## config.mk

```make
export PLATFORM = asap7
export DESIGN_NAME = control_sequencer_flat
export DESIGN_NICKNAME = d
export VERILOG_FILES = /design/src/rtl/control_sequencer_pkg.sv /design/src/rtl/control_sequencer_if.sv /design/src/rtl/control_sequencer_opcode_class_decode.sv /design/src/rtl/control_sequencer.sv /design/src/flat_wrapper.sv
export SDC_FILE = /design/constraint.sdc
export NUM_CORES = 1
export LEC_CHECK = 0
export ABC_AREA = 1
export BUFFER_PORTS_ARGS = -buffer_cell BUFx4_ASAP7_75t_R
export CORE_UTILIZATION = 46
export CORNER = TC
export CTS_BUF_LIST = BUFx16f_ASAP7_75t_R
export CTS_CLUSTER_DIAMETER = 5
export DETAILED_ROUTE_END_ITERATION = 8
export PLACE_DENSITY = 0.87
export SYNTH_ARGS = -nofsm -noshare
export SYNTH_HDL_FRONTEND = slang
export SYNTH_SLANG_ARGS = --single-unit
```

## constraint.sdc

```tcl
# times in ps, capacitances in fF
create_clock -name Clock -period 630 [get_ports Clock]
set_input_delay 63 -clock Clock [delete_from_list [all_inputs] [get_ports Clock]]
set_output_delay 63 -clock Clock [all_outputs]
set_load 0.5 [all_outputs]
```

## src/rtl/control_sequencer_pkg.sv

```systemverilog
// Shared definitions for the hardwired control sequencer.
// Opcodes, ALU codes, state encoding and IR field positions.
package cpu_defs;

  localparam int OPW  = 5;
  localparam int ALUW = 4;

  localparam int OP_HI = 31;
  localparam int OP_LO = 27;

  localparam logic [OPW-1:0] OP_LD   = 5'b00000;
  localparam logic [OPW-1:0] OP_LDI  = 5'b00001;
  localparam logic [OPW-1:0] OP_ST   = 5'b00010;
  localparam logic [OPW-1:0] OP_ADD  = 5'b00011;
  localparam logic [OPW-1:0] OP_SUB  = 5'b00100;
  localparam logic [OPW-1:0] OP_AND  = 5'b00101;
  localparam logic [OPW-1:0] OP_OR   = 5'b00110;
  localparam logic [OPW-1:0] OP_ADDI = 5'b01100;
  localparam logic [OPW-1:0] OP_ANDI = 5'b01101;
  localparam logic [OPW-1:0] OP_ORI  = 5'b01110;
  localparam logic [OPW-1:0] OP_NOP  = 5'b11010;
  localparam logic [OPW-1:0] OP_HALT = 5'b11011;

  localparam logic [ALUW-1:0] ALU_ADD = 4'd0;
  localparam logic [ALUW-1:0] ALU_SUB = 4'd1;
  localparam logic [ALUW-1:0] ALU_AND = 4'd2;
  localparam logic [ALUW-1:0] ALU_OR  = 4'd3;

  typedef enum logic [3:0] {
    RESET_S = 4'd0,
    T0      = 4'd1,
    T1      = 4'd2,
    T2      = 4'd3,
    T3      = 4'd4,
    T4      = 4'd5,
    T5      = 4'd6,
    T6      = 4'd7,
    T7      = 4'd8,
    HALT    = 4'd9
  } state_t;

  function automatic logic [OPW-1:0] op_field(input logic [31:0] ir);
    return ir[OP_HI:OP_LO];
  endfunction

endpackage

```

## src/rtl/control_sequencer_if.sv

```systemverilog
// Instruction/memory status in, datapath control strobes out.
interface control_sequencer_if;
  import cpu_defs::*;

  logic [31:0]     IR;
  logic            Mem_Ready;
  logic            Stop;

  logic            PCout, Zlowout, Zhighout, MDRout;
  logic            Cout, BAout, Rout;
  logic            PCin, IRin, MARin, MDRin, Yin;
  logic            Zin, Rin, HIin, LOin;
  logic            Gra, Grb, Grc;
  logic            IncPC, Read, Write;
  logic [ALUW-1:0] ALU_op;
  logic            Run;

  modport master (
    input  IR, Mem_Ready, Stop,
    output PCout, Zlowout, Zhighout, MDRout,
    output Cout, BAout, Rout,
    output PCin, IRin, MARin, MDRin, Yin,
    output Zin, Rin, HIin, LOin,
    output Gra, Grb, Grc,
    output IncPC, Read, Write, ALU_op, Run
  );

  modport slave (
    output IR, Mem_Ready, Stop,
    input  PCout, Zlowout, Zhighout, MDRout,
    input  Cout, BAout, Rout,
    input  PCin, IRin, MARin, MDRin, Yin,
    input  Zin, Rin, HIin, LOin,
    input  Gra, Grb, Grc,
    input  IncPC, Read, Write, ALU_op, Run
  );
endinterface

```

## src/rtl/control_sequencer_opcode_class_decode.sv

```systemverilog
// Classifies the opcode field into an execute-sequence family
// and selects the ALU function for arithmetic/logic ops.
module opcode_class_decode
  import cpu_defs::*;
(
  input  logic [OPW-1:0]  op,
  output logic            is_rtype,
  output logic            is_imm,
  output logic            is_ld,
  output logic            is_ldi,
  output logic            is_st,
  output logic            is_halt,
  output logic [ALUW-1:0] alu_op
);

  always_comb begin
    is_rtype = 1'b0;
    is_imm   = 1'b0;
    is_ld    = 1'b0;
    is_ldi   = 1'b0;
    is_st    = 1'b0;
    is_halt  = 1'b0;
    alu_op   = ALU_ADD;
    case (op)
      OP_ADD:  is_rtype = 1'b1;
      OP_SUB:  begin is_rtype = 1'b1; alu_op = ALU_SUB; end
      OP_AND:  begin is_rtype = 1'b1; alu_op = ALU_AND; end
      OP_OR:   begin is_rtype = 1'b1; alu_op = ALU_OR;  end
      OP_ADDI: is_imm = 1'b1;
      OP_ANDI: begin is_imm = 1'b1; alu_op = ALU_AND; end
      OP_ORI:  begin is_imm = 1'b1; alu_op = ALU_OR;  end
      OP_LD:   is_ld   = 1'b1;
      OP_LDI:  is_ldi  = 1'b1;
      OP_ST:   is_st   = 1'b1;
      OP_HALT: is_halt = 1'b1;
      default: ;
    endcase
  end

endmodule

```

## src/rtl/control_sequencer.sv

```systemverilog
// Hardwired fetch/execute sequencer; outputs decode from the
// state register plus the opcode held stable in IR.
module control_sequencer
  import cpu_defs::*;
(
  input  logic                Clock,
  input  logic                Reset,
  control_sequencer_if.master bus
);

  state_t          state;
  logic            is_rtype, is_imm, is_ld;
  logic            is_ldi, is_st, is_halt;
  logic [ALUW-1:0] alu_op;
  logic            is_mem, is_addr, is_exec;
  logic            unused_ir;

  assign unused_ir = ^bus.IR[OP_LO-1:0];

  opcode_class_decode u_dec (
    .op       (op_field(bus.IR)),
    .is_rtype (is_rtype),
    .is_imm   (is_imm),
    .is_ld    (is_ld),
    .is_ldi   (is_ldi),
    .is_st    (is_st),
    .is_halt  (is_halt),
    .alu_op   (alu_op)
  );

  // ld/st share the base+offset address phase with ldi
  assign is_mem  = is_ld | is_st;
  assign is_addr = is_mem | is_ldi;
  assign is_exec = is_rtype | is_imm | is_addr;

  always_ff @(posedge Clock) begin
    if (Reset) begin
      state <= RESET_S;
    end else begin
      case (state)
        RESET_S: state <= T0;
        T0:      state <= bus.Stop ? HALT : T1;
        T1:      if (bus.Mem_Ready) state <= T2;
        T2:      state <= T3;
        T3: begin
          if (is_halt)      state <= HALT;
          else if (is_exec) state <= T4;
          else              state <= T0;
        end
        T4:      state <= T5;
        T5:      state <= is_mem ? T6 : T0;
        T6:      if (is_st || bus.Mem_Ready) state <= T7;
        T7:      if (is_ld || bus.Mem_Ready) state <= T0;
        HALT:    state <= HALT;
        default: state <= RESET_S;
      endcase
    end
  end

  always_comb begin
    bus.PCout    = 1'b0;
    bus.Zlowout  = 1'b0;
    bus.Zhighout = 1'b0;
    bus.MDRout   = 1'b0;
    bus.Cout     = 1'b0;
    bus.BAout    = 1'b0;
    bus.Rout     = 1'b0;
    bus.PCin     = 1'b0;
    bus.IRin     = 1'b0;
    bus.MARin    = 1'b0;
    bus.MDRin    = 1'b0;
    bus.Yin      = 1'b0;
    bus.Zin      = 1'b0;
    bus.Rin      = 1'b0;
    bus.HIin     = 1'b0;
    bus.LOin     = 1'b0;
    bus.Gra      = 1'b0;
    bus.Grb      = 1'b0;
    bus.Grc      = 1'b0;
    bus.IncPC    = 1'b0;
    bus.Read     = 1'b0;
    bus.Write    = 1'b0;
    bus.ALU_op   = ALU_ADD;
    bus.Run      = (state != RESET_S) && (state != HALT);
    case (state)
      T0: begin
        bus.PCout = 1'b1;
        bus.MARin = 1'b1;
        bus.IncPC = 1'b1;
        bus.Zin   = 1'b1;
      end
      T1: begin
        bus.Zlowout = 1'b1;
        bus.PCin    = 1'b1;
        bus.Read    = 1'b1;
        bus.MDRin   = 1'b1;
      end
      T2: begin
        bus.MDRout = 1'b1;
        bus.IRin   = 1'b1;
      end
      T3: begin
        if (is_exec) begin
          bus.Grb   = 1'b1;
          bus.Yin   = 1'b1;
          bus.Rout  = ~is_addr;
          bus.BAout = is_addr;
        end
      end
      T4: begin
        bus.Zin    = is_exec;
        bus.Grc    = is_rtype;
        bus.Rout   = is_rtype;
        bus.Cout   = is_imm | is_addr;
        bus.ALU_op = is_addr ? ALU_ADD : alu_op;
      end
      T5: begin
        bus.Zlowout = is_exec;
        bus.MARin   = is_mem;
        bus.Gra     = is_exec & ~is_mem;
        bus.Rin     = is_exec & ~is_mem;
      end
      T6: begin
        bus.MDRin = is_mem;
        bus.Read  = is_ld;
        bus.Gra   = is_st;
        bus.Rout  = is_st;
      end
      T7: begin
        bus.MDRout = is_ld;
        bus.Gra    = is_ld;
        bus.Rin    = is_ld;
        bus.Write  = is_st;
      end
      default: ;
    endcase
  end

endmodule

```

## src/flat_wrapper.sv

```systemverilog
// flat-port wrapper written by rule: the top's interface ports become plain ports
module control_sequencer_flat import cpu_defs::*;
  (Clock, Reset, bus_IR, bus_Mem_Ready, bus_Stop, bus_PCout, bus_Zlowout, bus_Zhighout, bus_MDRout, bus_Cout, bus_BAout, bus_Rout, bus_PCin, bus_IRin, bus_MARin, bus_MDRin, bus_Yin, bus_Zin, bus_Rin, bus_HIin, bus_LOin, bus_Gra, bus_Grb, bus_Grc, bus_IncPC, bus_Read, bus_Write, bus_ALU_op, bus_Run);
  control_sequencer_if bus_i ();
  input  logic Clock;
  input  logic Reset;
  input wire logic [$bits(bus_i.IR)-1:0] bus_IR;
  input wire logic [$bits(bus_i.Mem_Ready)-1:0] bus_Mem_Ready;
  input wire logic [$bits(bus_i.Stop)-1:0] bus_Stop;
  output wire logic [$bits(bus_i.PCout)-1:0] bus_PCout;
  output wire logic [$bits(bus_i.Zlowout)-1:0] bus_Zlowout;
  output wire logic [$bits(bus_i.Zhighout)-1:0] bus_Zhighout;
  output wire logic [$bits(bus_i.MDRout)-1:0] bus_MDRout;
  output wire logic [$bits(bus_i.Cout)-1:0] bus_Cout;
  output wire logic [$bits(bus_i.BAout)-1:0] bus_BAout;
  output wire logic [$bits(bus_i.Rout)-1:0] bus_Rout;
  output wire logic [$bits(bus_i.PCin)-1:0] bus_PCin;
  output wire logic [$bits(bus_i.IRin)-1:0] bus_IRin;
  output wire logic [$bits(bus_i.MARin)-1:0] bus_MARin;
  output wire logic [$bits(bus_i.MDRin)-1:0] bus_MDRin;
  output wire logic [$bits(bus_i.Yin)-1:0] bus_Yin;
  output wire logic [$bits(bus_i.Zin)-1:0] bus_Zin;
  output wire logic [$bits(bus_i.Rin)-1:0] bus_Rin;
  output wire logic [$bits(bus_i.HIin)-1:0] bus_HIin;
  output wire logic [$bits(bus_i.LOin)-1:0] bus_LOin;
  output wire logic [$bits(bus_i.Gra)-1:0] bus_Gra;
  output wire logic [$bits(bus_i.Grb)-1:0] bus_Grb;
  output wire logic [$bits(bus_i.Grc)-1:0] bus_Grc;
  output wire logic [$bits(bus_i.IncPC)-1:0] bus_IncPC;
  output wire logic [$bits(bus_i.Read)-1:0] bus_Read;
  output wire logic [$bits(bus_i.Write)-1:0] bus_Write;
  output wire logic [$bits(bus_i.ALU_op)-1:0] bus_ALU_op;
  output wire logic [$bits(bus_i.Run)-1:0] bus_Run;
  assign bus_i.IR = bus_IR;
  assign bus_i.Mem_Ready = bus_Mem_Ready;
  assign bus_i.Stop = bus_Stop;
  assign bus_PCout = bus_i.PCout;
  assign bus_Zlowout = bus_i.Zlowout;
  assign bus_Zhighout = bus_i.Zhighout;
  assign bus_MDRout = bus_i.MDRout;
  assign bus_Cout = bus_i.Cout;
  assign bus_BAout = bus_i.BAout;
  assign bus_Rout = bus_i.Rout;
  assign bus_PCin = bus_i.PCin;
  assign bus_IRin = bus_i.IRin;
  assign bus_MARin = bus_i.MARin;
  assign bus_MDRin = bus_i.MDRin;
  assign bus_Yin = bus_i.Yin;
  assign bus_Zin = bus_i.Zin;
  assign bus_Rin = bus_i.Rin;
  assign bus_HIin = bus_i.HIin;
  assign bus_LOin = bus_i.LOin;
  assign bus_Gra = bus_i.Gra;
  assign bus_Grb = bus_i.Grb;
  assign bus_Grc = bus_i.Grc;
  assign bus_IncPC = bus_i.IncPC;
  assign bus_Read = bus_i.Read;
  assign bus_Write = bus_i.Write;
  assign bus_ALU_op = bus_i.ALU_op;
  assign bus_Run = bus_i.Run;
  control_sequencer u_core (.Clock(Clock), .Reset(Reset), .bus(bus_i));
endmodule
```

* Word-level counts from Yosys, hierarchy flattened
Index checks and enable logic that the tools add are counted.
** Word-level totals
- Register bits after elaboration :: 4
- Output and inout bits :: 27
- Word-level logic and storage cells :: 80
** Cells by class
- Eq/ne operators :: 23
- Muxes and demuxes :: 37
- Bitwise operators :: 8
- Reduce and logical (&&, ||, !) cells :: 11
** Operator list (count)
- $pmux 4 s10 :: 1
- $mux 4 :: 6
- $mux 1 :: 17
- $eq 4x3->1 const B :: 4
- $eq 5x3->1 const B :: 3
- $eq 5x4->1 const B :: 3
- $pmux 1 s2 :: 7
- $eq 5x2->1 const B :: 2
- $eq 4x2->1 const B :: 2
- $eq 4x4->1 const B :: 2
- $mux 3 :: 2
- $pmux 1 s3 :: 2
- $pmux 2 s3 :: 1
- $eq 5x1->1 const B :: 1
- $eq 5x5->1 const B :: 1
- $logic_not 5->1 :: 1
- $or 1x1->1 :: 5
- $eq 4x1->1 const B :: 1
- $logic_not 4->1 :: 1
- $ne 2x1->1 const B :: 2
- $ne 4x4->1 const B :: 1
- $reduce_bool 4->1 :: 1
- $reduce_or 2->1 :: 2
- $reduce_or 4->1 :: 1
- other kinds (8) :: 10

* Depth between registers and ports, before layout
Gate-level depths: netlist of run 1.
- Word-level depth :: 8
- Depth in mapped cells :: 7
- Gate-level depth less buffers :: 7

* Cells and area by module
Synthesis of run 1 repeated with hierarchy kept, for this count alone.
** Second synthesis, totals
- Cells, all modules :: 136
- Area total of the unflattened synthesis :: 13.691 µm²
** By module, submodules not included
- control_sequencer :: times used 1, cells an instance 109, area an instance 11.154 µm², seq. area each 1.166 µm²
- opcode_class_decode :: times used 1, cells an instance 27, area an instance 2.537 µm², seq. area each 0.000 µm²

* Worst setup path after synthesis of run 1
OpenSTA, ideal clock, no wires.
- Path kind :: input to output
- Start :: input port bus_IR[31]
- End :: output port bus_Rout
- Data arrival time :: 195.5 ps
- Required time :: 567.0 ps
- Setup slack :: 371.5 ps
- Stages :: 6
- Path buffers :: 0
- Cell sequence :: INVx1 -> NAND2x2 -> NOR2x1 -> AND3x1 -> NOR2x1 -> OAI21x1
** On the way
- Word-level cells in the longest chain between the ends :: 7
- Elaborated cells on any way between the ends :: 24
- Classes of those cells :: eq/ne (9); mux (7); bitwise (5); reduce/logical (3)
** Ends and longest elaborated chain
- start: declaration :: RTL line flat_wrapper.sv:7 : input wire logic [$bits(bus_i.IR)-1:0] bus_IR;
- $eq 5x3->1 (tied with other cells) :: RTL line control_sequencer_opcode_class_decode.sv:24 : case (op)
- $reduce_or 4->1 (no source line) (tied with other cells)
- $mux 1 or $or 1x1->1 (tied branches) :: RTL line control_sequencer_opcode_class_decode.sv:24, control_sequencer.sv:32
- $or 1x1->1, on equally long branches :: RTL line control_sequencer.sv:34, control_sequencer.sv:33
- $or 1x1->1 or $not 1->1 (tied branches) :: RTL line control_sequencer.sv:34, control_sequencer.sv:106
- $mux 1 :: RTL line control_sequencer.sv:103 : if (is_exec) begin
- $pmux 1 s3 * :: RTL line control_sequencer.sv:85 : case (state)
- end: declaration :: RTL line flat_wrapper.sv:16 : output wire logic [$bits(bus_i.Rout)-1:0] bus_Rout;
Mark *: on every way between the ends. The rest lies on a longest branch, timed or not.

* Worst setup path after layout of run 1
- Start :: register u_core.state[0]
- End :: output port bus_Rout
** On the way
- Word-level cells in the longest chain between the ends :: 2
- Elaborated cells on any way between the ends :: 4
- Classes of those cells :: eq/ne (3); mux (1)
** Ends and longest elaborated chain
- start: declaration :: RTL line control_sequencer.sv:11 : state_t state;
- start signal: assignment :: RTL line control_sequencer.sv:42 : T0: state <= bus.Stop ? HALT : T1;
- start signal: assignment :: RTL line control_sequencer.sv:51 : T5: state <= is_mem ? T6 : T0;
- $eq 4x3->1 :: RTL line control_sequencer.sv:85
- $pmux 1 s3 * :: RTL line control_sequencer.sv:85
Marked as above.

==> out/qor.csv, run 1 <==
stage,metric,value,unit
timing,skew,0.586,ps
timing,fmax,2970,MHz
finish,regMostFlops,u_core.state,
synthesis,synth_top_cell_by_area,NOR2x1,
synthesis,synthesis.instances,111,
min_path,min_path_type,in -> reg,
timing,worst_pin_slew,68.8,ps
global_routing,grt_pass1_wl,399,um
floorplan,row_count,17,
place,place_congestion,0.528,
clocking,post-cts-setup-buffers,0,
worst_setup_path,cp_max_fo,5,
clocking,root_buffer,BUFx16f,
clocking,cts_hold_buf,0,
clocking,htreeDepth,1,
clocking,worst_skew_pair.late_latency,33,ps
timing,period_share,53.5,%
worst_setup_path,criticalPathCategory,reg -> out,
place,post_dp_cell_area,14.9,sq um
routing,drtIter0Drc,3,
place,io_buffers,30,
synthesis,seq_area_frac_synth,10.4,%
synthesis,async_flop_share,0,%
timing,max_slew_margin,78.5,%
worst_setup_path,worstPathArrival,274,ps
place,dp.final_hpwl,200,um
global_routing,track_usage,6.20,%
floorplan,dieHeight,6.93,um
floorplan,core,22.3,sq um
global_routing,grt_pass1_vias,935,
worst_setup_path,end_kind,output port,
timing,finalHoldViolCount,0,
synthesis,yosysWarnings,1,
routing,vias,953,
finish,layout-drive-gt1-share,44.7,%
timing,setup_viol,0,
routing,wl,228,um
routing,wl_per_cell,1.30,um
synthesis,synth_area_leaders,"NOR2x1 (12%), DFFHQNx1 (10%), OAI21x1 (9.4%)",
synthesis,synth_area,11.2,sq um
timing,slew_violations,0,
min_path,min_from,Reset,
clocking,ctsResizeCount,0,
routing,firstDrtPassIters,2,
timing,rsz0062_at_grt,no,
place,placedCellCount,172,
finish,antenna_cells,0,
worst_setup_path,startpoint,u_core.state[0],
routing,viasPerCell,5.45,
global_routing,grt_max_degree,8,
power,power.static_leakage,16.7,nW
clocking,cts_made_buffers,3,
synthesis,synth_common_cells,"NOR2x1 (15), INVx1 (14), NAND2x1 (10), OAI21x1 (9)",
routing,drcViolationCount,0,
timing,period_needed,337,ps
routing,detail-route-antenna-nets,0,
clocking,cts_tree,built,
power,power_density,6600,nW/um^2
clocking,path_clk_slew,6,ps
flow_run,cap_violations,0,
global_routing,overflow,0,
floorplan,initial_core_util,50.1,%
worst_setup_path,required,567,ps
clocking,cts.sinks,4,
finish,num-nets-final,179,
floorplan,die_area,48.0,sq um
worst_setup_path,r2r_start,u_core.state[0],
timing,tns,0,ps
synthesis,synth_top_area_share,11.7,%
synthesis,synth.most_common_cell,NOR2x1,
finish,reg_top3,u_core.state: 4 flops,
floorplan,die_w,6.93,um
finish,final_cell_area,15.8,sq um
worst_setup_path,cp-start-kind,flip-flop,
power,ir_worst_vdd,2680,uV
finish,largest_register_ffs,4,
finish,fin_cells,175,
floorplan,io_pins,63,
finish,areaGrowthSynthToFinish,41.9,%
synthesis,ys_ff_latch,4,
status,status,"complete, no violations",
clocking,cts.path.max_buffers,2,
synthesis,synth-main-ff-cell,DFFHQNx1,
synthesis,syn_area_per_cell,0.101,sq um
synthesis,yosysUniqueCellTypes,22,
## critical path, cell delays in order (launching register included)
cell and delay [ps]:
DFFHQNx1 73, INVx2 28, NAND2x2 25, NOR2x2 25
INVx2 15, NOR2x1 16, NOR2x1 17, OAI21x1 12
BUFx4 26
## report_power, final
part | internal [mW] | leakage [nW] | switching, mW | total, mW
clock | 0.0327 | 1.53 | 0.00582 | 0.0385
combinational | 0.0242 | 14.3 | 0.0261 | 0.0503
sequential | 0.0113 | 0.897 | 0.00437 | 0.0157
## cell type report
| class | instances | area, sq um |
|---|---|---|
| fill | 137 | 6.46 |
| timing repair buffer | 30 | 3.06 |
| tie | 5 | 0.219 |
| tap | 34 | 0.991 |
| sequential | 4 | 1.17 |
| clock buffer | 3 | 0.962 |
| inverter | 20 | 0.991 |
| multi-input combinational | 79 | 8.46 |
## logic make-up after synthesis
group,count (synthesis),synth area share [%]
AOI/OAI and AO/OA,27,26.9
buffers and inverters,27,13.4
other,1,0.392
and+or+nand+nor,52,48.8
DFF,4,10.4
## through the flow
stage	setup slack (ps)	total power, mW	hold slack, ps	utilization [%]
floorplan	371	0.0499	57.7	-
global placement	305	0.0656	81.6	66.7
detailed placement	305	0.0662	81.9	66.7
CTS	292	0.105	47.3	71.0
global route	281	0.108	47.8	71.0
finish	293	0.105	47.0	71.0
## path summary, 6_finish.rpt
path                                        end  slack (ps)  cells past startpoint
worst min register to register  u_core.state[0]          93                      2
worst max register to register  u_core.state[3]         384                      7
worst min-delay path            u_core.state[2]          47                      2
worst max-delay path                   bus_Rout         293                      8
## layout by cell type, fill, tap and decap left out, drive strengths merged, types with 2 or more instances in the layout
cell type	n
AND3	5
AND2	5
NAND2	17
DFFHQN	4
OA21	2
AO21	7
NOR2	22
BUF	33
TIELO	5
INV	20
AOI21	6
OAI21	9
## routing by layer
| metal | global-route usage [%] | up-vias | wire length (um) | part of all wire [%] |
|---|---|---|---|---|
| M7 | 0 | - | 0 | 0 |
| M5 | 1.93 | 0 | 11 | 4.8 |
| M2 | 13.5 | 480 | 89 | 39 |
| M4 | 3.00 | 18 | 23 | 10 |
| M6 | 0 | 0 | 0 | 0 |
| M1 | - | 398 | - | - |
| M3 | 11.8 | 57 | 102 | 45 |
Power figures use the tool's default switching activity.
==> run 2, diff against run 1 <==
--- a/config.mk
+++ b/config.mk
@@ -7,12 +7,12 @@
 export LEC_CHECK = 0
 export ABC_AREA = 1
 export BUFFER_PORTS_ARGS = -buffer_cell BUFx4_ASAP7_75t_R
-export CORE_UTILIZATION = 46
+export CORE_UTILIZATION = 38
 export CORNER = TC
 export CTS_BUF_LIST = BUFx16f_ASAP7_75t_R
 export CTS_CLUSTER_DIAMETER = 5
 export DETAILED_ROUTE_END_ITERATION = 8
-export PLACE_DENSITY = 0.87
+export PLACE_DENSITY = 0.77
 export SYNTH_ARGS = -nofsm -noshare
 export SYNTH_HDL_FRONTEND = slang
 export SYNTH_SLANG_ARGS = --single-unit
==> constraint.sdc (replaced) <==
# times in ps, capacitances in fF
create_clock -name Clock -period 285 [get_ports Clock]
set_input_delay 28.5 -clock Clock [delete_from_list [all_inputs] [get_ports Clock]]
set_output_delay 28.5 -clock Clock [all_outputs]
set_load 0.5 [all_outputs]
==> out/qor.csv, run 2 (same netlist as run 1, synthesis figures left out) <==
stage,metric,value,unit
power,power_density,14800,nW/um^2
floorplan,row_count,19,
finish,final_common_cell,BUFx4,
global_routing,grt_pass1_vias,964,
clocking,cts_hold_buf,0,
floorplan,dieHeight,7.42,um
routing,firstDrtPassIters,2,
clocking,htreeDepth,1,
clocking,worst_skew_pair.late_latency,34,ps
finish,areaGrowthSynthToFinish,53.3,%
worst_setup_path,required,257,ps
clocking,cts.sinks,4,
power,combPwrFrac,52.6,%
timing,fmax,3620,MHz
clocking,cts_tree,built,
routing,m4WireLength,21,um
finish,final_util,62.4,%
status,status,"complete, no violations",
place,post_dp_cell_area,15.1,sq um
worst_setup_path,crit_chain,BUFx6f -> NAND2x2 -> NOR2x2 -> INVx1 -> AOI21x1 -> INVx1 -> OAI21x1 -> BUFx4,
finish,regMostFlops,u_core.state,
worst_setup_path,cpMostUsedCell,INVx1,
floorplan,die_w,7.42,um
finish,final_cell_mix,"BUFx4 (30), INVx1 (14), NOR2x1 (13)",
routing,viasPerCell,5.13,
worst_setup_path,worstPathArrival,248,ps
power,clock_power_share,33.6,%
global_routing,grt_pass1_wl,412,um
global_routing,grt_max_degree,8,
routing,wl_per_cell,1.34,um
clocking,cts_made_buffers,3,
timing,setup_viol,0,
finish,reg_top3,u_core.state: 4 flops,
power,power_switching,0.0876,mW
timing,finalHoldViolCount,0,
worst_setup_path,slowest_delay,70,ps
timing,tns,0,ps
timing,skew,0.660,ps
timing,period_needed,277,ps
finish,final_cell_area,17.1,sq um
finish,layout-drive-gt1-share,52.7,%
finish,num-nets-final,188,
routing,drtIter0Drc,3,
routing,wl,251,um
timing,period_share,97.1,%
min_path,min_path_type,in -> reg,
timing,whs,12.2,ps
routing,drcViolationCount,0,
floorplan,core,27.4,sq um
routing,detail-route-antenna-nets,0,
timing,worst_pin_slew,63.1,ps
clocking,cts.path.max_buffers,2,
finish,fin_cells,188,
place,placedCellCount,177,
power,intPower,0.166,mW
finish,largest_register_ffs,4,
power,seqPwrFrac,13.8,%
power,power.static_leakage,18.8,nW
clocking,path_clk_slew,6,ps
power,swShare,34.5,%
routing,route.m3.wl,127,um
timing,slew_violations,0,
worst_setup_path,end_kind,output port,
timing,setup_ws,8.37,ps
floorplan,die_area,55.1,sq um
worst_setup_path,cp-start-kind,flip-flop,
place,io_buffers,30,
place,place_congestion,0.491,
global_routing,track_usage,5.56,%
worst_setup_path,criticalPathCategory,reg -> out,
timing,max_slew_margin,80.3,%
place,pre_cts_ws,21.7,ps
clocking,root_buffer,BUFx16f,
worst_setup_path,cp_max_fo,4,
power,ir_worst_vdd,11200,uV
floorplan,initial_core_util,40.7,%
routing,vias,964,
finish,antenna_cells,0,
flow_run,cap_violations,0,
global_routing,overflow,0,
place,dp.final_hpwl,205,um
worst_setup_path,slowest_stage,DFFHQNx2,
power,finalPower,0.254,mW
floorplan,io_pins,63,
routing,drt-m2-wl,84,um
[run 2: cell count changes in the layout (fill, tap and decap cells not counted)]
cell	before	now
AND3x1	5	4
AND3x2	0	1
BUFx3	0	7
BUFx6f	0	2
DFFHQNx1	4	1
DFFHQNx2	0	3
INVx2	5	4
INVx3	0	1
NAND2x1	10	9
NAND2x2	7	8
NOR2x1	15	13
NOR2x2	7	9
[run 2: repair_timing]
| action | CTS | global route |
|---|---|---|
| pin swaps | 0 | 3 |
| setup buffers | 2 | 6 |
| endpoints found under the setup margin | 2 | 2 |
| gates resized for setup | 3 | 5 |
[run 2: cell type report]
type,instances,area (sq um)
fill,158,10.3
inverter,20,1.01
tie,5,0.219
clock buffer,3,0.962
multi-input combinational,79,8.65
sequential,4,1.21
timing repair buffer,39,3.97
tap,38,1.11
[run 2: worst paths after layout]
| kind | cells past startpoint | endpoint | slack (ps) | from |
|---|---|---|---|---|
| setup reg to reg | 8 | u_core.state[3] | 39 | u_core.state[1] |
| hold / removal | 2 | u_core.state[2] | 12 | Reset |
| setup / recovery | 8 | bus_Rout | 8 | u_core.state[0] |
| hold reg to reg | 2 | u_core.state[0] | 86 | u_core.state[0] |
[run 2: power groups by stage]
stage | Combinational (mW) | Sequential [mW] | Clock (mW)
floorplan | 0.0762 | 0.0342 | 0
global placement | 0.111 | 0.0349 | 0
detailed placement | 0.111 | 0.0350 | 0
CTS | 0.116 | 0.0343 | 0.0858
global route | 0.140 | 0.0354 | 0.0869
finish | 0.134 | 0.0349 | 0.0855
[run 2: routing by layer]
layer  vias up  track usage [%]  share of wire (%)
M4          23             2.61                8.4
M2         477             10.6                 33
M7           -                0                  0
M3          48             11.3                 51
M6           0                0                  0
M5           0             2.66                6.8
M1         416                -                  -
[run 2: critical path: cells and delay by family, from the launching register on]
family | cells | cell delay [ps]
AOI/OAI and AO/OA | 2 | 26
buffers and inverters | 4 | 81
DFF | 1 | 70
and+or+nand+nor | 2 | 36
==> run 3, diff against run 2 <==
--- a/config.mk
+++ b/config.mk
@@ -13,6 +13,7 @@
 export CTS_CLUSTER_DIAMETER = 5
 export DETAILED_ROUTE_END_ITERATION = 8
 export PLACE_DENSITY = 0.77
+export SETUP_SLACK_MARGIN = 40.0
 export SYNTH_ARGS = -nofsm -noshare
 export SYNTH_HDL_FRONTEND = slang
 export SYNTH_SLANG_ARGS = --single-unit
==> out/qor.csv, run 3 (same netlist as run 1, synthesis figures left out) <==
stage,metric,value,unit
finish,antenna_cells,0,
timing,period_share,93.7,%
place,placedCellCount,177,
worst_setup_path,cp_max_fo,4,
floorplan,die_w,7.42,um
timing,slew_violations,0,
worst_setup_path,cpMostUsedCell,NOR2x2,
worst_setup_path,criticalPathCategory,reg -> out,
power,power_density,13900,nW/um^2
finish,fin_cells,200,
clocking,cts.path.max_buffers,2,
worst_setup_path,required,257,ps
routing,drt-m2-wl,102,um
finish,regMostFlops,u_core.state,
timing,tns,0,ps
worst_setup_path,r2r_cells,7,
routing,wl,286,um
worst_setup_path,cp.depth,6,
clocking,htreeDepth,1,
global_routing,grt_max_degree,8,
routing,viasPerCell,5.33,
floorplan,core,27.4,sq um
finish,final_common_cell,BUFx3,
routing,m4WireLength,19,um
global_routing,grt_pass1_vias,1090,
place,dp.final_hpwl,205,um
floorplan,die_area,55.1,sq um
worst_setup_path,rr_endpoint,u_core.state[0],
timing,period_needed,267,ps
clocking,cts.sinks,4,
timing,rsz0062_at_grt,yes,
timing,skew,0.648,ps
power,ir_worst_vdd,9810,uV
power,power.static_leakage,22.9,nW
status,status,"complete, no violations",
worst_setup_path,cp-start-kind,flip-flop,
place,io_buffers,30,
worst_setup_path,worstPathArrival,239,ps
routing,drcViolationCount,0,
routing,drtIter0Drc,0,
floorplan,io_pins,63,
worst_setup_path,startpoint,u_core.state[3],
finish,fillers,145,
global_routing,overflow,0,
finish,final_util,69.5,%
clocking,worst_skew_pair.late_latency,34,ps
flow_run,cap_violations,0,
worst_setup_path,r2r_slack,34,ps
timing,whs,12.7,ps
worst_setup_path,crit_family,simple AND/OR/NAND/NOR gates,
worst_setup_path,crit_end,bus_Rout,
finish,reg_top3,u_core.state: 4 flops,
worst_setup_path,slowest_delay,70,ps
finish,largest_register_ffs,4,
min_path,min_path_type,in -> reg,
routing,vias,1066,
routing,route.m3.wl,151,um
finish,layout-drive-gt1-share,61.1,%
routing,wl_per_cell,1.43,um
clocking,cts_made_buffers,3,
global_routing,grt_pass1_wl,477,um
routing,firstDrtPassIters,1,
routing,detail-route-antenna-nets,0,
floorplan,initial_core_util,40.7,%
place,place_congestion,0.491,
timing,setup_viol,0,
clocking,cts_tree,built,
clocking,path_clk_slew,6,ps
worst_setup_path,end_kind,output port,
timing,max_slew_margin,79.9,%
timing,finalHoldViolCount,0,
timing,worst_pin_slew,64.2,ps
timing,fmax,3740,MHz
floorplan,dieHeight,7.42,um
worst_setup_path,slowest_stage,DFFHQNx2,
finish,final_cell_mix,"BUFx3 (18), BUFx4 (15), NOR2x2 (13), INVx1 (13), BUFx4f (12)",
worst_setup_path,crit_chain,NAND2x2 -> NOR2x2 -> AND3x4 -> NOR2x2 -> OAI21x1 -> BUFx4f,
global_routing,track_usage,6.49,%
clocking,root_buffer,BUFx16f,
finish,num-nets-final,200,
finish,areaGrowthSynthToFinish,70.8,%
floorplan,row_count,19,
worst_setup_path,r2r_start,u_core.state[3],
worst_setup_path,cp.buffers_inverters,1,
-- run 3: final cells by class --
cell class | instances | area (sq um) | area share [%]
Clock buffer | 3 | 0.962 | 5.05
Inverter | 20 | 1.02 | 5.35
Tap cell | 38 | 1.11 | 5.81
Tie cell | 5 | 0.219 | 1.15
Timing Repair Buffer | 51 | 5.38 | 28.2
Multi-Input combinational cell | 79 | 9.17 | 48.1
Sequential cell | 4 | 1.21 | 6.35
-- run 3: metrics by stage --
stage          power (mW)  setup WS, ps  instance area, sq um
3_5_place_dp        0.146          21.7                  15.1
2_1_floorplan       0.110          52.3                  11.3
3_3_place_gp        0.146          20.8                  15.1
6_report            0.265          17.8                  19.1
4_1_cts             0.257          14.1                  18.4
5_1_grt             0.273          12.9                  19.1
-- run 3: report_power, final --
part,internal (mW),switching (mW)
combinational,0.0740,0.0708
sequential,0.0260,0.00903
clock,0.0723,0.0130
-- run 3: metal layers --
layer | GRT usage, % | part of all wire [%]
M2 | 12.1 | 36
M3 | 14.2 | 53
M4 | 2.54 | 6.6
M5 | 2.51 | 4.5
M6 | 0 | 0
M7 | 0 | 0
-- run 3: repair_timing --
| item | in CTS | in global routing |
|---|---|---|
| resized for setup | 31 | 8 |
| setup buffers | 16 | 4 |
| hold buffers | 0 | 0 |
| endpoints found under the setup margin | 22 | 22 |
| pin swaps | 14 | 9 |
-- run 3: worst min path at each step --
| stage | startpoint | end | depth (start not counted) |
|---|---|---|---|
| 3_5_place_dp | Reset | u_core.state[2] | 2 |
| 5_1_grt | Reset | u_core.state[2] | 2 |
| 6_report | Reset | u_core.state[2] | 2 |
| 4_1_cts | Reset | u_core.state[2] | 2 |
| 2_1_floorplan | Reset | u_core.state[2] | 1 |
| 3_3_place_gp | Reset | u_core.state[2] | 2 |
